File: src/rtl/datamover_s2mm_responder_if.sv
// Command, write-data and status AXI-Stream channels of the S2MM responder.
// master is the command/data source and status sink; slave is the responder.
interface datamover_s2mm_responder_if #(
    parameter int unsigned DDR_ADDR_WIDTH = 40
);
    logic [40+DDR_ADDR_WIDTH-1:0] i_cmd_tdata;
    logic                         i_cmd_tvalid;
    logic                         o_cmd_tready;

    logic [63:0]                  i_wr_tdata;
    logic [7:0]                   i_wr_tkeep;
    logic                         i_wr_tvalid;
    logic                         i_wr_tlast;
    logic                         o_wr_tready;

    logic [7:0]                   o_sts_tdata;
    logic                         o_sts_tkeep;
    logic                         o_sts_tlast;
    logic                         o_sts_tvalid;
    logic                         i_sts_tready;

    modport master (
        output i_cmd_tdata, i_cmd_tvalid, i_wr_tdata, i_wr_tkeep, i_wr_tvalid, i_wr_tlast,
               i_sts_tready,
        input  o_cmd_tready, o_wr_tready, o_sts_tdata, o_sts_tkeep, o_sts_tlast, o_sts_tvalid
    );

    modport slave (
        input  i_cmd_tdata, i_cmd_tvalid, i_wr_tdata, i_wr_tkeep, i_wr_tvalid, i_wr_tlast,
               i_sts_tready,
        output o_cmd_tready, o_wr_tready, o_sts_tdata, o_sts_tkeep, o_sts_tlast, o_sts_tvalid
    );
endinterface

File: src/rtl/datamover_s2mm_responder.sv
// S2MM datamover responder: accepts one command, checks and sums its write beats, returns status.
// Optional macro S2MM_RESP_BACKPRESSURE_EN gates o_wr_tready with a 16-bit LFSR.
module datamover_s2mm_responder #(
    parameter int unsigned               DDR_ADDR_WIDTH = 40,
    parameter logic [DDR_ADDR_WIDTH:0]   ADDR_LIMIT     = (DDR_ADDR_WIDTH+1)'(40'h80_0000_0000)
) (
    input  logic                          clk,
    input  logic                          rst,
    datamover_s2mm_responder_if.slave     bus,
    output logic                          o_busy,
    output logic [63:0]                   o_data_sum,
    output logic [15:0]                   o_cmd_count
);
    typedef enum logic [1:0] {S_IDLE, S_DATA, S_DRAIN, S_STS} state_e;

    state_e                    state_q, state_d;
    logic [22:0]               btt_q, btt_d;
    logic [3:0]                tag_q, tag_d;
    logic [DDR_ADDR_WIDTH-1:0] saddr_q, saddr_d;
    logic                      interr_q, interr_d;
    logic [19:0]               beat_q, beat_d;
    logic [63:0]               sum_q, sum_d;
    logic [15:0]               count_q, count_d;

    logic [22:0]               cmd_btt;
    logic [3:0]                cmd_tag;
    logic [DDR_ADDR_WIDTH-1:0] cmd_saddr;
    logic                      unused_cmd_bits;
    logic                      cmd_fire, wr_fire, sts_fire;
    logic [19:0]               exp_beats, beat_next;
    logic [7:0]                exp_keep;
    logic                      is_last;
    logic [DDR_ADDR_WIDTH:0]   end_addr;
    logic                      decerr;
    logic [63:0]               beat_masked;
    logic                      bp_ok;

    assign cmd_btt         = bus.i_cmd_tdata[22:0];
    assign cmd_saddr       = bus.i_cmd_tdata[32 +: DDR_ADDR_WIDTH];
    assign cmd_tag         = bus.i_cmd_tdata[32+DDR_ADDR_WIDTH +: 4];
    assign unused_cmd_bits = ^{bus.i_cmd_tdata[31:23], bus.i_cmd_tdata[36+DDR_ADDR_WIDTH +: 4]};

    assign cmd_fire = bus.i_cmd_tvalid & bus.o_cmd_tready;
    assign wr_fire  = bus.i_wr_tvalid  & bus.o_wr_tready;
    assign sts_fire = bus.o_sts_tvalid & bus.i_sts_tready;

    assign exp_beats = 20'(({1'b0, btt_q} + 24'd7) >> 3);
    assign exp_keep  = (btt_q[2:0] == 3'd0) ? 8'hFF : 8'((8'd1 << btt_q[2:0]) - 8'd1);
    assign beat_next = beat_q + 20'd1;
    assign is_last   = (beat_next == exp_beats);
    // Decode error is derived from the latched command, so it clears with it after status.
    assign end_addr  = {1'b0, saddr_q} + (DDR_ADDR_WIDTH+1)'(btt_q);
    assign decerr    = (end_addr > ADDR_LIMIT);

    always_comb begin
        for (int b = 0; b < 8; b++) begin
            beat_masked[8*b +: 8] = bus.i_wr_tkeep[b] ? bus.i_wr_tdata[8*b +: 8] : 8'h00;
        end
    end

`ifdef S2MM_RESP_BACKPRESSURE_EN
    logic [15:0] lfsr_q, lfsr_d;

    assign lfsr_d = {lfsr_q[14:0], lfsr_q[15] ^ lfsr_q[13] ^ lfsr_q[12] ^ lfsr_q[10]};
    assign bp_ok  = (lfsr_q[1:0] != 2'b00);

    always_ff @(posedge clk) begin
        if (rst) lfsr_q <= 16'hACE1;
        else     lfsr_q <= lfsr_d;
    end
`else
    assign bp_ok = 1'b1;
`endif

    // NOTE: sequential state uses non-blocking assignments so every register samples pre-edge values.
    always_ff @(posedge clk) begin
        if (rst) state_q <= S_IDLE;
        else     state_q <= state_d;
    end

    // NOTE: every combinational output is defaulted first so no path can infer a latch.
    always_comb begin
        state_d = state_q;
        case (state_q)
            S_IDLE:  if (cmd_fire) state_d = (cmd_btt == 23'd0) ? S_STS : S_DATA;
            S_DATA:  if (wr_fire) begin
                         if (is_last)              state_d = bus.i_wr_tlast ? S_STS : S_DRAIN;
                         else if (bus.i_wr_tlast)  state_d = S_STS;
                     end
            S_DRAIN: if (wr_fire && bus.i_wr_tlast) state_d = S_STS;
            S_STS:   if (sts_fire) state_d = S_IDLE;
            default: state_d = S_IDLE;
        endcase
    end

    always_comb begin
        bus.o_cmd_tready = 1'b0;
        bus.o_wr_tready  = 1'b0;
        bus.o_sts_tvalid = 1'b0;
        bus.o_sts_tdata  = 8'h00;
        bus.o_sts_tkeep  = 1'b0;
        bus.o_sts_tlast  = 1'b0;
        o_busy           = 1'b0;
        if (!rst) begin
            o_busy = (state_q != S_IDLE);
            case (state_q)
                S_IDLE:          bus.o_cmd_tready = 1'b1;
                S_DATA, S_DRAIN: bus.o_wr_tready  = bp_ok;
                S_STS: begin
                    bus.o_sts_tvalid = 1'b1;
                    bus.o_sts_tdata  = {~(interr_q | decerr), 1'b0, decerr, interr_q, tag_q};
                    bus.o_sts_tkeep  = 1'b1;
                    bus.o_sts_tlast  = 1'b1;
                end
                default: ;
            endcase
        end
    end

    always_comb begin
        btt_d    = btt_q;
        tag_d    = tag_q;
        saddr_d  = saddr_q;
        interr_d = interr_q;
        beat_d   = beat_q;
        sum_d    = sum_q;
        count_d  = count_q;
        case (state_q)
            S_IDLE: if (cmd_fire) begin
                btt_d    = cmd_btt;
                tag_d    = cmd_tag;
                saddr_d  = cmd_saddr;
                interr_d = (cmd_btt == 23'd0);
                beat_d   = 20'd0;
                sum_d    = 64'd0;
            end
            S_DATA: if (wr_fire) begin
                beat_d = beat_next;
                sum_d  = sum_q + beat_masked;
                if (is_last) begin
                    if (bus.i_wr_tkeep != exp_keep || !bus.i_wr_tlast) interr_d = 1'b1;
                end else if (bus.i_wr_tlast) begin
                    interr_d = 1'b1;
                end
            end
            S_STS: if (sts_fire) begin
                count_d  = count_q + 16'd1;
                interr_d = 1'b0;
                btt_d    = 23'd0;
                tag_d    = 4'd0;
                saddr_d  = '0;
            end
            default: ;
        endcase
    end

    always_ff @(posedge clk) begin
        if (rst) begin
            btt_q    <= 23'd0;
            tag_q    <= 4'd0;
            saddr_q  <= '0;
            interr_q <= 1'b0;
            beat_q   <= 20'd0;
            sum_q    <= 64'd0;
            count_q  <= 16'd0;
        end else begin
            btt_q    <= btt_d;
            tag_q    <= tag_d;
            saddr_q  <= saddr_d;
            interr_q <= interr_d;
            beat_q   <= beat_d;
            sum_q    <= sum_d;
            count_q  <= count_d;
        end
    end

    assign o_data_sum  = sum_q;
    assign o_cmd_count = count_q;
endmodule

File: src/flat_wrapper.sv
// flat-port wrapper written by rule: the top's interface ports become plain ports
module datamover_s2mm_responder_flat 
#(
    parameter int unsigned               DDR_ADDR_WIDTH = 40,
    parameter logic [DDR_ADDR_WIDTH:0]   ADDR_LIMIT     = (DDR_ADDR_WIDTH+1)'(40'h80_0000_0000)
)
  (clk, rst, o_busy, o_data_sum, o_cmd_count, bus_i_cmd_tdata, bus_i_cmd_tvalid, bus_i_wr_tdata, bus_i_wr_tkeep, bus_i_wr_tvalid, bus_i_wr_tlast, bus_i_sts_tready, bus_o_cmd_tready, bus_o_wr_tready, bus_o_sts_tdata, bus_o_sts_tkeep, bus_o_sts_tlast, bus_o_sts_tvalid);
  datamover_s2mm_responder_if #(.DDR_ADDR_WIDTH(DDR_ADDR_WIDTH)) bus_i ();
  input  logic clk;
  input  logic rst;
  output logic o_busy;
  output logic [63:0] o_data_sum;
  output logic [15:0] o_cmd_count;
  input wire logic [$bits(bus_i.i_cmd_tdata)-1:0] bus_i_cmd_tdata;
  input wire logic [$bits(bus_i.i_cmd_tvalid)-1:0] bus_i_cmd_tvalid;
  input wire logic [$bits(bus_i.i_wr_tdata)-1:0] bus_i_wr_tdata;
  input wire logic [$bits(bus_i.i_wr_tkeep)-1:0] bus_i_wr_tkeep;
  input wire logic [$bits(bus_i.i_wr_tvalid)-1:0] bus_i_wr_tvalid;
  input wire logic [$bits(bus_i.i_wr_tlast)-1:0] bus_i_wr_tlast;
  input wire logic [$bits(bus_i.i_sts_tready)-1:0] bus_i_sts_tready;
  output wire logic [$bits(bus_i.o_cmd_tready)-1:0] bus_o_cmd_tready;
  output wire logic [$bits(bus_i.o_wr_tready)-1:0] bus_o_wr_tready;
  output wire logic [$bits(bus_i.o_sts_tdata)-1:0] bus_o_sts_tdata;
  output wire logic [$bits(bus_i.o_sts_tkeep)-1:0] bus_o_sts_tkeep;
  output wire logic [$bits(bus_i.o_sts_tlast)-1:0] bus_o_sts_tlast;
  output wire logic [$bits(bus_i.o_sts_tvalid)-1:0] bus_o_sts_tvalid;
  assign bus_i.i_cmd_tdata = bus_i_cmd_tdata;
  assign bus_i.i_cmd_tvalid = bus_i_cmd_tvalid;
  assign bus_i.i_wr_tdata = bus_i_wr_tdata;
  assign bus_i.i_wr_tkeep = bus_i_wr_tkeep;
  assign bus_i.i_wr_tvalid = bus_i_wr_tvalid;
  assign bus_i.i_wr_tlast = bus_i_wr_tlast;
  assign bus_i.i_sts_tready = bus_i_sts_tready;
  assign bus_o_cmd_tready = bus_i.o_cmd_tready;
  assign bus_o_wr_tready = bus_i.o_wr_tready;
  assign bus_o_sts_tdata = bus_i.o_sts_tdata;
  assign bus_o_sts_tkeep = bus_i.o_sts_tkeep;
  assign bus_o_sts_tlast = bus_i.o_sts_tlast;
  assign bus_o_sts_tvalid = bus_i.o_sts_tvalid;
  datamover_s2mm_responder #(.DDR_ADDR_WIDTH(DDR_ADDR_WIDTH), .ADDR_LIMIT(ADDR_LIMIT)) u_core (.clk(clk), .rst(rst), .bus(bus_i), .o_busy(o_busy), .o_data_sum(o_data_sum), .o_cmd_count(o_cmd_count));
endmodule
File: config.mk
export PLATFORM = ihp-sg13g2
export DESIGN_NAME = datamover_s2mm_responder_flat
export DESIGN_NICKNAME = d
export VERILOG_FILES = /design/src/rtl/datamover_s2mm_responder_if.sv /design/src/rtl/datamover_s2mm_responder.sv /design/src/flat_wrapper.sv
export SDC_FILE = /design/constraint.sdc
export NUM_CORES = 1
export LEC_CHECK = 0
export ABC_CLOCK_PERIOD_IN_PS = 3400
export BUFFER_PORTS_ARGS = -buffer_cell sg13g2_buf_2
export CAP_MARGIN = 40
export CELL_PAD_IN_SITES_DETAIL_PLACEMENT = 1
export CELL_PAD_IN_SITES_GLOBAL_PLACEMENT = 2
export CORE_UTILIZATION = 37
export CTS_BUF_LIST = sg13g2_buf_16
export DETAILED_ROUTE_END_ITERATION = 12
export PLACE_DENSITY = 0.89
export SLEW_MARGIN = 10
export SYNTH_ARGS = -nofsm -noshare
export SYNTH_HDL_FRONTEND = slang
export SYNTH_SLANG_ARGS = --single-unit
File: constraint.sdc
create_clock -name clk -period 3.4 [get_ports clk]
set_input_delay 0.34 -clock clk [delete_from_list [all_inputs] [get_ports clk]]
set_output_delay 0.34 -clock clk [all_outputs]
set_load 0.05 [all_outputs]
# After elaboration in Yosys (flattened, before gate mapping)
# Cells that the tools add are included.
word_totals:
  mem_count: 0
  register_bits: 170
  mem_bits_ro: 0
  output_inout_bits: 94
  latch_bits: 0
  ram_bits: 0
classes:
  n_div: 0
  mux: 49
  mul: 0
  magnitude_cmp: 1
  reduce_logical: 16
  n_bitwise: 5
  n_shift: 1
  eq_ne: 11
  n_addsub: 6
ops:
  columns: ["op", "n"]
  rows:
  - ["2-to-1 mux 64 bit", 2]
  - ["one-hot mux 64 bit (2 select lines)", 1]
  - ["2-to-1 mux 8 bit", 11]
  - ["2-to-1 mux 40 bit", 2]
  - ["one-hot mux 40 bit (2 select lines)", 1]
  - ["adder 64 bit", 1]
  - ["2-to-1 mux 23 bit", 2]
  - ["one-hot mux 23 bit (2 select lines)", 1]
  - ["adder 40 x 23 -> 41 bit", 1]
  - ["> comparator 41 x 40 -> 1 bit, second input constant", 1]
  - ["2-to-1 mux 20 bit", 2]
  - ["one-hot mux 20 bit (2 select lines)", 1]
  - ["adder 23 x 3 -> 23 bit, second input constant", 1]
  - ["logical NOT 23 bit", 1]
  - ["adder 20 x 1 -> 20 bit, second input constant", 1]
  - ["== test 20 bit", 1]
  - ["adder 16 x 1 -> 16 bit, second input constant", 1]
  - ["2-to-1 mux 1 bit", 14]
  - ["2-to-1 mux 2 bit", 7]
  - ["2-to-1 mux 4 bit", 2]
  - ["inequality test 2 x 1 -> 1 bit, second input constant", 4]
  - ["inequality test 8 bit", 1]
  - ["one-hot mux 2 bit (4 select lines)", 1]
  - ["one-hot mux 4 bit (2 select lines)", 1]
  - ["22 further kinds", 28]

# Logic depth before layout (Yosys ltp)
# Gate-level depths: netlist (run 1).
depth:
  depth_word: 9
  ltp_mapped: 21
  depth_no_buf: 13

# Worst setup path before layout (run 1)
# No wires, ideal clock.
synth_timing:
  path_kind: "register to output"
  start: "register u_core.btt_q[1]"
  end: "output bus_o_sts_tdata[5]"
  path_stages_with_launch: 21
  path_buffers: 7
  arrival_time_ns: 2.236
  slack_ns: 0.824
  required_ns: 3.060
  cell_sequence: "dfrbpq_1 buf_2 buf_8 nor2_1 or2_1 a221oi_1 buf_2 a221oi_1 buf_2 o21ai_1 buf_4 a22oi_1 a221oi_1 buf_2 nand4_1 nand4_1 buf_2 xnor2_1 or2_1 nand4_1 a21oi_1"
synth_via:
  elab_chain_cells: 4
synth_rtl:
  columns: ["element", "line", "rtl"]
  rows:
  - ["start: declaration", "datamover_s2mm_responder.sv:17", "logic [22:0] btt_q, btt_d;"]
  - ["start signal: assignment", "datamover_s2mm_responder.sv:167", "btt_q <= btt_d;"]
  - ["adder 40 x 23 -> 41 bit", "datamover_s2mm_responder.sv:52", "assign end_addr = {1'b0, saddr_q} + (DDR_ADDR_WIDTH+1)'(btt_q);"]
  - ["> comparator 41 x 40 -> 1 bit", "datamover_s2mm_responder.sv:53", "assign decerr = (end_addr > ADDR_LIMIT);"]
  - ["2-to-1 mux 8 bit", "datamover_s2mm_responder.sv:106", "case (state_q)"]
  - ["2-to-1 mux 8 bit", "datamover_s2mm_responder.sv:104", "if (!rst) begin"]
  - ["end: declaration", "flat_wrapper.sv:23", "output wire logic [$bits(bus_i.o_sts_tdata)-1:0] bus_o_sts_tdata;"]
# Every way passes these cells.

# Worst setup path in the final report (run 1)
layout_timing:
  start: "register u_core.btt_q[0]"
  end: "output bus_o_sts_tdata[7]"
layout_via:
  elab_chain_cells: 6
layout_rtl:
  columns: ["element", "line", "rtl"]
  rows:
  - ["adder 40 x 23 -> 41 bit", "datamover_s2mm_responder.sv:52", null]
  - ["> comparator 41 x 40 -> 1 bit", "datamover_s2mm_responder.sv:53", null]
  - ["OR 1 bit", "datamover_s2mm_responder.sv:111", "bus.o_sts_tdata = {~(interr_q | decerr), 1'b0, decerr, interr_q, tag_q};"]
  - ["inverter 1 bit", "datamover_s2mm_responder.sv:111", null]
  - ["2-to-1 mux 8 bit", "datamover_s2mm_responder.sv:106", null]
  - ["2-to-1 mux 8 bit", "datamover_s2mm_responder.sv:104", null]
# Every way passes these cells.

==> results of run 1 <==
-- Yosys cell counts, types with 49 or more instances --
cell type,number,area share
nor2_1,327,0.075
buf_1,276,0.064
o21ai_1,232,0.067
nand2_1,188,0.043
a22oi_1,183,0.063
a21oi_1,171,0.049
dfrbpq_1,170,0.26
inv_1,105,0.018
nand3_1,102,0.029
nor2b_1,91,0.026
and2_1,89,0.026
xnor2_1,71,0.033
xor2_1,69,0.032
nor3_1,66,0.019
a21o_1,56,0.023
a221oi_1,56,0.026
nand4_1,56,0.019
buf_2,55,0.016
or2_1,49,0.014
-- area by class of cell --
type	instances	area, um2	share of cell area
clock buffer	49	2220	0.0621
sequential	170	8330	0.233
clock inverter	10	54.4	0.00152
tie	171	1240	0.0347
multi-input combinational	1993	19500	0.545
timing repair buffer	467	3860	0.108
inverter	105	572	0.0160
-- where the power goes --
part	total [mW]	switching, mW	internal [mW]
registers	2.91	0.0777	2.84
clock network	2.95	0.853	2.10
logic	1.11	0.732	0.382
-- sequential cells by signal, summed over array words and instances (netlist names) --
| register | count |
|---|---|
| u_core.interr_q | 1 |
| u_core.beat_q | 20 |
| u_core.saddr_q | 40 |
| u_core.btt_q | 23 |
| u_core.o_data_sum | 64 |
| u_core.tag_q | 4 |
| u_core.state_q | 2 |
| u_core.o_cmd_count | 16 |
-- logic make-up (layout without fill, tap and decap cells) --
group	Yosys count	in the layout	share of synthesized area
XOR/XNOR	140	140	0.0645
AND/OR/NAND/NOR	1143	1143	0.320
buffers and inverters	470	631	0.116
flip-flops	170	170	0.264
multiplexers	12	12	0.00691
AO/OA/AOI/OAI	698	698	0.227
other	2	171	0.000461
-- critical path, delay by kind of cell (launching register included) --
kind	cells	cell delay [ps]
and+or+nand+nor	7	1050
AOI/OAI and AO/OA	6	830
buffers and inverters	4	500
DFF	1	210
-- layer usage --
metal | routed length [um] | vias to the layer above
Metal4 | 2970 | 2
Metal2 | 45200 | 8880
Metal5 | 3 | -
Metal1 | - | 9658
Metal3 | 37400 | 491
-- how the worst min path moves through the flow --
stage / from / to / slack (ps) / cells after the start
floorplan: u_core.tag_q[0] / u_core.tag_q[0] / 280 / 2
global placement: u_core.o_data_sum[25] / u_core.o_data_sum[25] / 290 / 2
detailed placement: u_core.tag_q[3] / u_core.tag_q[3] / 290 / 2
CTS: bus_i_cmd_tdata[41] / u_core.saddr_q[9] / 140 / 3
global route: bus_i_cmd_tdata[46] / u_core.saddr_q[14] / 150 / 3
finish: bus_i_cmd_tdata[40] / u_core.saddr_q[8] / 230 / 3
-- per-stage QoR --
stage	area (um2)	hold slack [ps]	util	std cells	total power, mW
detailed placement	33400	295	0.399	2894	4.03
finish	35800	227	0.428	2965	6.98
global placement	33400	288	0.399	2894	3.98
floorplan	32700	280	-	2804	3.70
global route	35800	148	0.428	2965	7.26
CTS	35700	138	0.426	2953	7.01
-- what timing repair did --
item | CTS | global route
endpoints found under the hold margin | 0 | 0
cloned | 0 | 0
resized for setup | 0 | 6
setup endpoints to repair | 1 | 2
pin swaps | 1 | 6
setup buffers | 0 | 12
==> metrics.md, run 1 <==
| Metric | Value |
|---|---|
| Global-route Metal3 utilization | `0.161` |
| N_taps | `0` |
| Vias in the first global route | `19500` |
| Final Skew | `12.8 ps` |
| Die Y | `327 um` |
| GR Util Metal2 | `0.258` |
| Wire per inst | `28.9 um` |
| Critical path origin | `u_core.btt_q[0]` |
| Required time of the critical path | `3060 ps` |
| Synth Flop Type | `dfrbpq_1` |
| Min cycle time layout | `3250 ps` |
| RR Startpoint | `u_core.btt_q[2]` |
| Share of cells above drive strength 1 | `0.107` |
| Global routing usage on Metal4 | `0.00227` |
| P&R area growth vs syn | `13.6%` |
| Initial DRC Count | `1106` |
| Placement Rows | `76` |
| FF-to-FF path depth | `14` |
| Net count reported at finish | `3115` |
| GRT overflow | `0` |
| Max-fanout violation count | `1` |
| GRT busiest layer | `Metal2` |
| CTS tree | `done` |
| TNS Setup | `0 ps` |
| Synth unique cells | `36` |
| Die area | `0.107 mm2` |
| Leakage | `2850 nW` |
| # hold bufs at CTS | `0` |
| H-tree Lvls | `5` |
| Final hold vios | `0` |
| Clock transition at path regs | `20 ps` |
| Hpwl dp | `68600 um` |
| Residual DRC | `0` |
| Seq cells post-synth | `170` |
| Clock latency on the worst-skew pair | `310 ps` |
| Crit Path Max Fanout | `6` |
| Worst hold path class | `primary input to flop` |
| Synth Warn # | `1` |
| Peak supply drop | `3440 uV` |
| Drt via density | `6.42` |
| Worst slew pin tran | `445 ps` |
| Pin count of the biggest net entering global routing | `17` |
| Pre-CTS setup slack | `353 ps` |
| Crit path DAT | `2910 ps` |
| Clock sinks | `170` |
| CTS buffer count | `49` |
| First-pass GRT wire length | `132000 um` |
| Syn_area_per_cell | `12.0 um2` |
| PortBufs | `237` |
| Pwr dens | `195 mW/mm2` |
| Syn Inst Count | `2635` |
| Initial antenna violation count | `0` |
| Synthesized cell area | `0.0315 mm2` |
| Fin crit share | `0.955` |
| Crit start category | `flop` |
| Crit path max-delay cell type | `nand4_1` |
| Num ports | `252` |
| Slew Limit Headroom | `0.822` |
| Crit-path cells | `a22oi_1 -> or2_1 -> a221oi_1 -> buf_2 -> a221oi_1 -> o21ai_1 -> buf_4 -> a22oi_1 -> nor4_1 -> nor3_2 -> nand4_1 -> buf_1 -> and3_1 -> nor4_1 -> a21o_1 -> and4_1 -> buf_4` |
| Status | `finished with violations` |
| # fillers | `6368` |
| DRT Wirelength | `85600 um` |
| Starting Density | `0.376` |
| F_max | `308 MHz` |
| R2R Path End | `u_core.state_q[1]` |
| Routability cong. | `0.558` |
| Clk buf depth | `3` |
| Antenna-violating nets left | `0` |
| Via count | `19000` |
| Core Region | `0.0837 mm2` |
| CP peak stage delay | `270 ps` |
| Failing checks | `max-fanout violations` |
| Seq/Total Area, Yosys | `0.264` |
| CTS root buf | `buf_16` |
| Final setup margin | `154 ps` |
| CP Class | `flop to primary output` |
| First-pass iteration count of the detailed router | `4` |
| Commonest non-fill, non-tap cells in the layout | `nor2_1 (325), buf_2 (245), o21ai_1 (232)` |
| Max Slew Vio Count | `0` |
| ANT cells | `0` |
| Most common cell after layout, fill and taps aside | `nor2_1` |
| Die Span X | `327 um` |
| R2r setup slk | `480 ps` |
| Overall routing resource usage | `0.103` |
| Worst setup path endpoint | `bus_o_sts_tdata[7]` |
| Reported max-cap violation count | `0` |
| Kind of end point of the critical path | `primary output` |
| Final setup violating endpoints | `0` |
(Power assumes the default switching activity.)
==> run 2: changes to the inputs <==
ABC_AREA = 1   (was default)
CORE_UTILIZATION = 35   (was 37)
PLACE_DENSITY = 0.88   (was 0.89)
TNS_END_PERCENT = 20   (was default)
==> run 2 against run 1 <==
Against the previous run:
- the flow finishes with violations (max-fanout violations, negative setup slack)
- global-route usage is 1.5 points lower
- setup slack got worse by 490 ps
- non-clock buffer count decreased by 80
- fmax shrank 13%
- register-to-register slack worse by 470 ps
==> metrics.md, run 2 <==
| Metric | Value |
|---|---|
| Status | `finished with violations` |
| Failing checks | `max-fanout violations, negative setup slack` |
| Clk buf depth | `3` |
| Residual DRC | `0` |
| Initial antenna violation count | `0` |
| N_taps | `0` |
| Max Slew Vio Count | `0` |
| CTS tree | `done` |
| Commonest non-fill, non-tap cells in the layout | `inv_1 (299), nor2_1 (269), a21oi_1 (264)` |
| Peak supply drop | `4550 uV` |
| Synth area leader | `dfrbpq_1` |
| Max-fanout violation count | `1` |
| Clock transition at path regs | `20 ps` |
| Die area | `0.0873 mm2` |
| Net count reported at finish | `2578` |
| Cell with the most instances after synthesis | `inv_1` |
| CP Class | `flop to primary output` |
| Placed cell count | `2341` |
| Pin count of the biggest net entering global routing | `17` |
| Antenna-violating nets left | `0` |
| Required time of the critical path | `3060 ps` |
| Syn Inst Count | `1918` |
| Wl on Metal2 | `32700 um` |
| Final hold vios | `0` |
| Routability cong. | `0.550` |
| Final setup margin | `-334 ps` |
| Synth unique cells | `39` |
| Mux contribution to synthesized area | `0` |
| Pre-CTS setup slack | `-130 ps` |
| RSZ-0062 raised after global routing | `yes` |
| ANT cells | `0` |
| Metal3 Routed Length | `26400 um` |
| Initial DRC Count | `662` |
| PortBufs | `237` |
| Final Instance Count excl. Fillers | `2428` |
| Syn_area_per_cell | `12.4 um2` |
| Critical path origin | `u_core.btt_q[1]` |
| Metal4 WL post-DR | `684 um` |
| Starting Density | `0.356` |
| Die Span X | `295 um` |
| Final Skew | `7.35 ps` |
| Post-route cell area | `0.0292 mm2` |
| DRT Wirelength | `59800 um` |
| Placement Rows | `68` |
| Synth Warn # | `1` |
| Vias in the first global route | `14100` |
| Max reg flops | `64` |
| Crit Path Max Fanout | `2` |
| Fin crit share | `1.10` |
| Wire per inst | `24.6 um` |
| Top area cells in the synthesized netlist | `dfrbpq_1 (35%), a21oi_1 (10%), nor2_1 (8.4%)` |
| Drt via density | `5.43` |
| Crit path max-delay cell type | `dfrbpq_2` |
| Pwr dens | `275 mW/mm2` |
| Leakage | `2220 nW` |
| P&R area growth vs syn | `23.2%` |
| DP Area | `0.0267 mm2` |
| CTS buffer count | `49` |
| Die Y | `295 um` |
| Worst slew pin tran | `371 ps` |
| Clock sinks | `170` |
| Num ports | `252` |
| Overall routing resource usage | `0.0884` |
| Min-delay src | `bus_i_cmd_tdata[40]` |
| Worst hold path class | `primary input to flop` |
| CTS root buf | `buf_16` |
| Min cycle time layout | `3730 ps` |
| First-pass GRT wire length | `93100 um` |
| Most common cell after layout, fill and taps aside | `inv_1` |
| Simple-gate portion of the synthesized area | `0.292` |
| Most used cell along the critical path | `nand3_1` |
| Kind of end point of the critical path | `primary output` |
| Via count | `13200` |
| Final setup violating endpoints | `2` |
| F_max | `268 MHz` |
| Core Region | `0.0667 mm2` |
| XOR/XNOR Fraction of Synth Area | `0.0459` |
| CP peak stage delay | `190 ps` |
| Compound-Gate Fraction of Synth Area | `0.183` |
| Crit start category | `flop` |
| Hpwl dp | `48900 um` |
| Seq/Total Area, Yosys | `0.351` |
| First-pass iteration count of the detailed router | `4` |
| Share of cells above drive strength 1 | `0.186` |
| Crit path DAT | `3390 ps` |
| RR Startpoint | `u_core.btt_q[1]` |
| Final core utilization | `0.438` |
| Synth top cells by count | `inv_1 (289), nor2_1 (276), a21oi_1 (266), dfrbpq_1 (170), nand2_1 (170)` |
| Synthesized cell area | `0.0237 mm2` |
| H-tree Lvls | `5` |
| Main combinational cell family by area after synthesis | `simple AND/OR/NAND/NOR gates` |
| Clock latency on the worst-skew pair | `300 ps` |
| Reported max-cap violation count | `0` |
| Synth top area share | `0.351` |
| Seq cells post-synth | `170` |
| GRT overflow | `0` |
| Synth Flop Type | `dfrbpq_1` |
| Slew Limit Headroom | `0.852` |
==> run 2: cell count changes after synthesis, sizes merged, moves of 87 or more <==
cell,previous run,this run
a22oi,183,80
nand2,188,275
a21oi,171,269
o21ai,232,91
inv,105,302
buf,365,105
==> run 2: power breakdown <==
| group | switching, mW | total, mW | internal, mW |
|---|---|---|---|
| logic | 1.14 | 1.78 | 0.632 |
| registers | 0.191 | 3.33 | 3.14 |
| clock network | 0.842 | 2.94 | 2.10 |
| total | 2.18 | 8.05 | 5.87 |
==> run 2: what timing repair did <==
item                                    CTS  global route
resized for setup                        11            14
endpoints found under the setup margin    2            13
setup buffers                            19             9
pin swaps                                13            25
hold buffers                              0             0
==> run 2: final cells by class <==
| class | instances | area [um2] |
|---|---|---|
| timing repair buffer | 387 | 3270 |
| clock buffer | 49 | 2220 |
| clock inverter | 10 | 54.4 |
| fill | 5109 | 37500 |
| multi-input combinational | 1339 | 12400 |
| inverter | 302 | 1680 |
| sequential | 170 | 8330 |
| tie | 171 | 1240 |
==> run 2: critical path: cells and delay by family, from the launching register on <==
family | cells | cell delay [ps]
flops | 1 | 190
simple gates | 26 | 2030
buf+inv | 1 | 100
compound gates | 5 | 520
xor+xnor | 2 | 250
==> run 2: kinds of logic after synthesis <==
kind of cell	Yosys count
flip-flops	170
buffers and inverters	407
AO/OA/AOI/OAI	454
other	2
AND/OR/NAND/NOR	810
XOR/XNOR	75
==> run 2: final timing paths <==
path | to | slack, ps | cells after the start
setup reg to reg | u_core.interr_q | 10 | 40
hold / removal | u_core.saddr_q[8] | 240 | 3
hold reg to reg | u_core.o_cmd_count[0] | 300 | 2
setup / recovery | bus_o_sts_tdata[7] | -330 | 34
==> run 2: layer usage <==
layer   vias to the layer above  part of all wire  track usage
Metal5                        -           0.00028            0
Metal4                        2             0.011            0
Metal3                      127              0.44        0.143
Metal2                     5903              0.55        0.218
Metal1                     7157                 -            -
==> run 2: metrics by stage <==
stage / power, mW / setup TNS (ps) / hold slack, ps
2_1_floorplan: 4.71 / 0 / 278
3_3_place_gp: 5.04 / 0 / 287
3_5_place_dp: 5.10 / -271 / 294
4_1_cts: 8.10 / -738 / 187
5_1_grt: 8.46 / -2820 / 197
6_report: 8.05 / -633 / 239
==> run 3: changes to the inputs <==
CELL_PAD_IN_SITES_DETAIL_PLACEMENT = default   (was 1)
CELL_PAD_IN_SITES_GLOBAL_PLACEMENT = default   (was 2)
CORE_UTILIZATION = 58   (was 35)
CTS_BUF_LIST = default   (was sg13g2_buf_16)
SKIP_LAST_GASP = 1   (was default)
==> run 3 against run 2 <==
Against the previous run:
- the run still ends with max-fanout violations, negative setup slack unresolved
- first-iteration DRC count grew 57%
- combinational power is essentially flat
- fmax shrank 6.7%
- global-route usage grew 3.3 points
- non-clock buffer count shrank 31
- highest routed layer unchanged
==> metrics.md, run 3 (synthesis gave the netlist of run 2 again) <==
| Metric | Value |
|---|---|
| Overall routing resource usage | `0.121` |
| P&R area growth vs syn | `19.1%` |
| Most common cell after layout, fill and taps aside | `inv_1` |
| Vias in the first global route | `13200` |
| Crit path DAT | `3660 ps` |
| TNS Setup | `-1160 ps` |
| Total power | `7.20 mW` |
| Max-fanout violation count | `1` |
| Starting Density | `0.588` |
| Die area | `0.0563 mm2` |
| Final core utilization | `0.700` |
| Share of cells above drive strength 1 | `0.184` |
| Worst hold path class | `primary input to flop` |
| Reported max-cap violation count | `0` |
| Die Y | `237 um` |
| Max Slew Vio Count | `0` |
| Sequential power share | `0.463` |
| H-tree Lvls | `5` |
| Commonest non-fill, non-tap cells in the layout | `inv_1 (299), nor2_1 (271), a21oi_1 (265)` |
| Pwr dens | `255 mW/mm2` |
| Min cycle time layout | `4000 ps` |
| Pin count of the biggest net entering global routing | `17` |
| Placement Rows | `53` |
| Pre-CTS setup slack | `-98.2 ps` |
| Combinational Power Share | `0.244` |
| Clock sinks | `170` |
| First-pass iteration count of the detailed router | `7` |
| Failing checks | `max-fanout violations, negative setup slack` |
| Peak supply drop | `7670 uV` |
| Initial DRC Count | `1041` |
| CTS buffer count | `49` |
| Clock latency on the worst-skew pair | `370 ps` |
| Final hold vios | `0` |
| GRT overflow | `0` |
| CTS root buf | `buf_8` |
| Crit Path Max Fanout | `3` |
| Routability cong. | `0.569` |
| DRT Wirelength | `53000 um` |
| Sw frac | `0.284` |
| CP peak stage delay | `190 ps` |
| Hpwl dp | `42000 um` |
| Initial antenna violation count | `0` |
| RSZ-0062 raised after global routing | `yes` |
| Crit path max-delay cell type | `dfrbpq_2` |
| Slew Limit Headroom | `0.830` |
| Core Region | `0.0404 mm2` |
| Leakage | `920 nW` |
| Drt via density | `5.72` |
| Final Instance Count excl. Fillers | `2397` |
| Final Skew | `7.00 ps` |
| Max reg flops | `64` |
| Die Span X | `237 um` |
| Final setup violating endpoints | `2` |
| Final setup margin | `-602 ps` |
| Most used cell along the critical path | `nand2_2` |
| F_max | `250 MHz` |
| Kind of end point of the critical path | `primary output` |
| Fin crit share | `1.18` |
| First-pass GRT wire length | `83200 um` |
| PortBufs | `237` |
| Clk buf depth | `3` |
| Residual DRC | `0` |
| Crit start category | `flop` |
| Num ports | `252` |
| Clk pwr share | `0.293` |
| Required time of the critical path | `3060 ps` |
| Net count reported at finish | `2547` |
| Net Sw Power | `2.04 mW` |
| Antenna-violating nets left | `0` |
| Internal | `5.16 mW` |
| Worst slew pin tran | `425 ps` |
| Via count | `13700` |
| ANT cells | `0` |
| Wire per inst | `22.1 um` |
| CP Class | `flop to primary output` |
| CTS tree | `done` |
| Placed cell count | `2308` |
| Clock transition at path regs | `30 ps` |
| Status | `finished with violations` |
| N_taps | `0` |
run 3: cell types whose count changed in the layout (fill, tap and decap cells not counted), moves of 2 or more:
cell	delta
buf_8	+33
nor2_1	+2
buf_2	-4
buf_1	-27
nor2_2	-2
buf_16	-33
run 3: final cells by class:
cell class / instances / area [um2]
Clock buffer: 49 / 1500
Clock inverter: 10 / 54.4
Fill cell: 1979 / 12100
Inverter: 302 / 1680
Multi-Input combinational cell: 1339 / 12400
Sequential cell: 170 / 8330
Tie cell: 171 / 1240
Timing Repair Buffer: 356 / 3040
run 3: metrics by stage:
stage | area, um2 | hold WS [ps]
floorplan | 25000 | 278
global placement | 26400 | 290
detailed placement | 26400 | 301
CTS | 28100 | 128
global route | 28300 | 127
finish | 28300 | 160
run 3: critical path, delay by kind of cell, from the launching register on:
kind,cells,cell delay [ps]
compound gates,5,470
xor+xnor,2,250
buf+inv,2,170
flops,1,190
simple gates,24,2220
run 3: repair_timing:
item / CTS / global route
cloned: 0 / 0
hold buffers: 0 / 0
setup buffers: 16 / 14
setup endpoints to repair: 2 / 17
pin swaps: 12 / 19
gates resized for setup: 12 / 6
run 3: power groups by stage:
stage	Sequential, mW	Combinational, mW	Clock [mW]
2_1_floorplan	3.29	1.42	0
3_3_place_gp	3.34	1.59	0
3_5_place_dp	3.35	1.66	0
4_1_cts	3.33	1.70	2.12
5_1_grt	3.37	1.96	2.22
6_report	3.33	1.75	2.11
run 3: layer usage:
metal   wire length (um)  GRT usage  vias to the layer above
Metal1                 -          -                     7112
Metal2             27700      0.309                     6084
Metal3             22700      0.187                      500
Metal4              2610    0.00201                        4
Metal5                59          0                        -
run 3: worst paths after layout:
path                             from            endpoint  slack (ps)  cells after the start
setup / recovery    u_core.saddr_q[1]  bus_o_sts_tdata[7]        -600                     33
setup reg to reg      u_core.btt_q[1]   u_core.state_q[1]          20                     39
hold / removal    bus_i_cmd_tdata[56]  u_core.saddr_q[24]         160                      3
hold reg to reg     u_core.beat_q[12]   u_core.beat_q[12]         310                      2
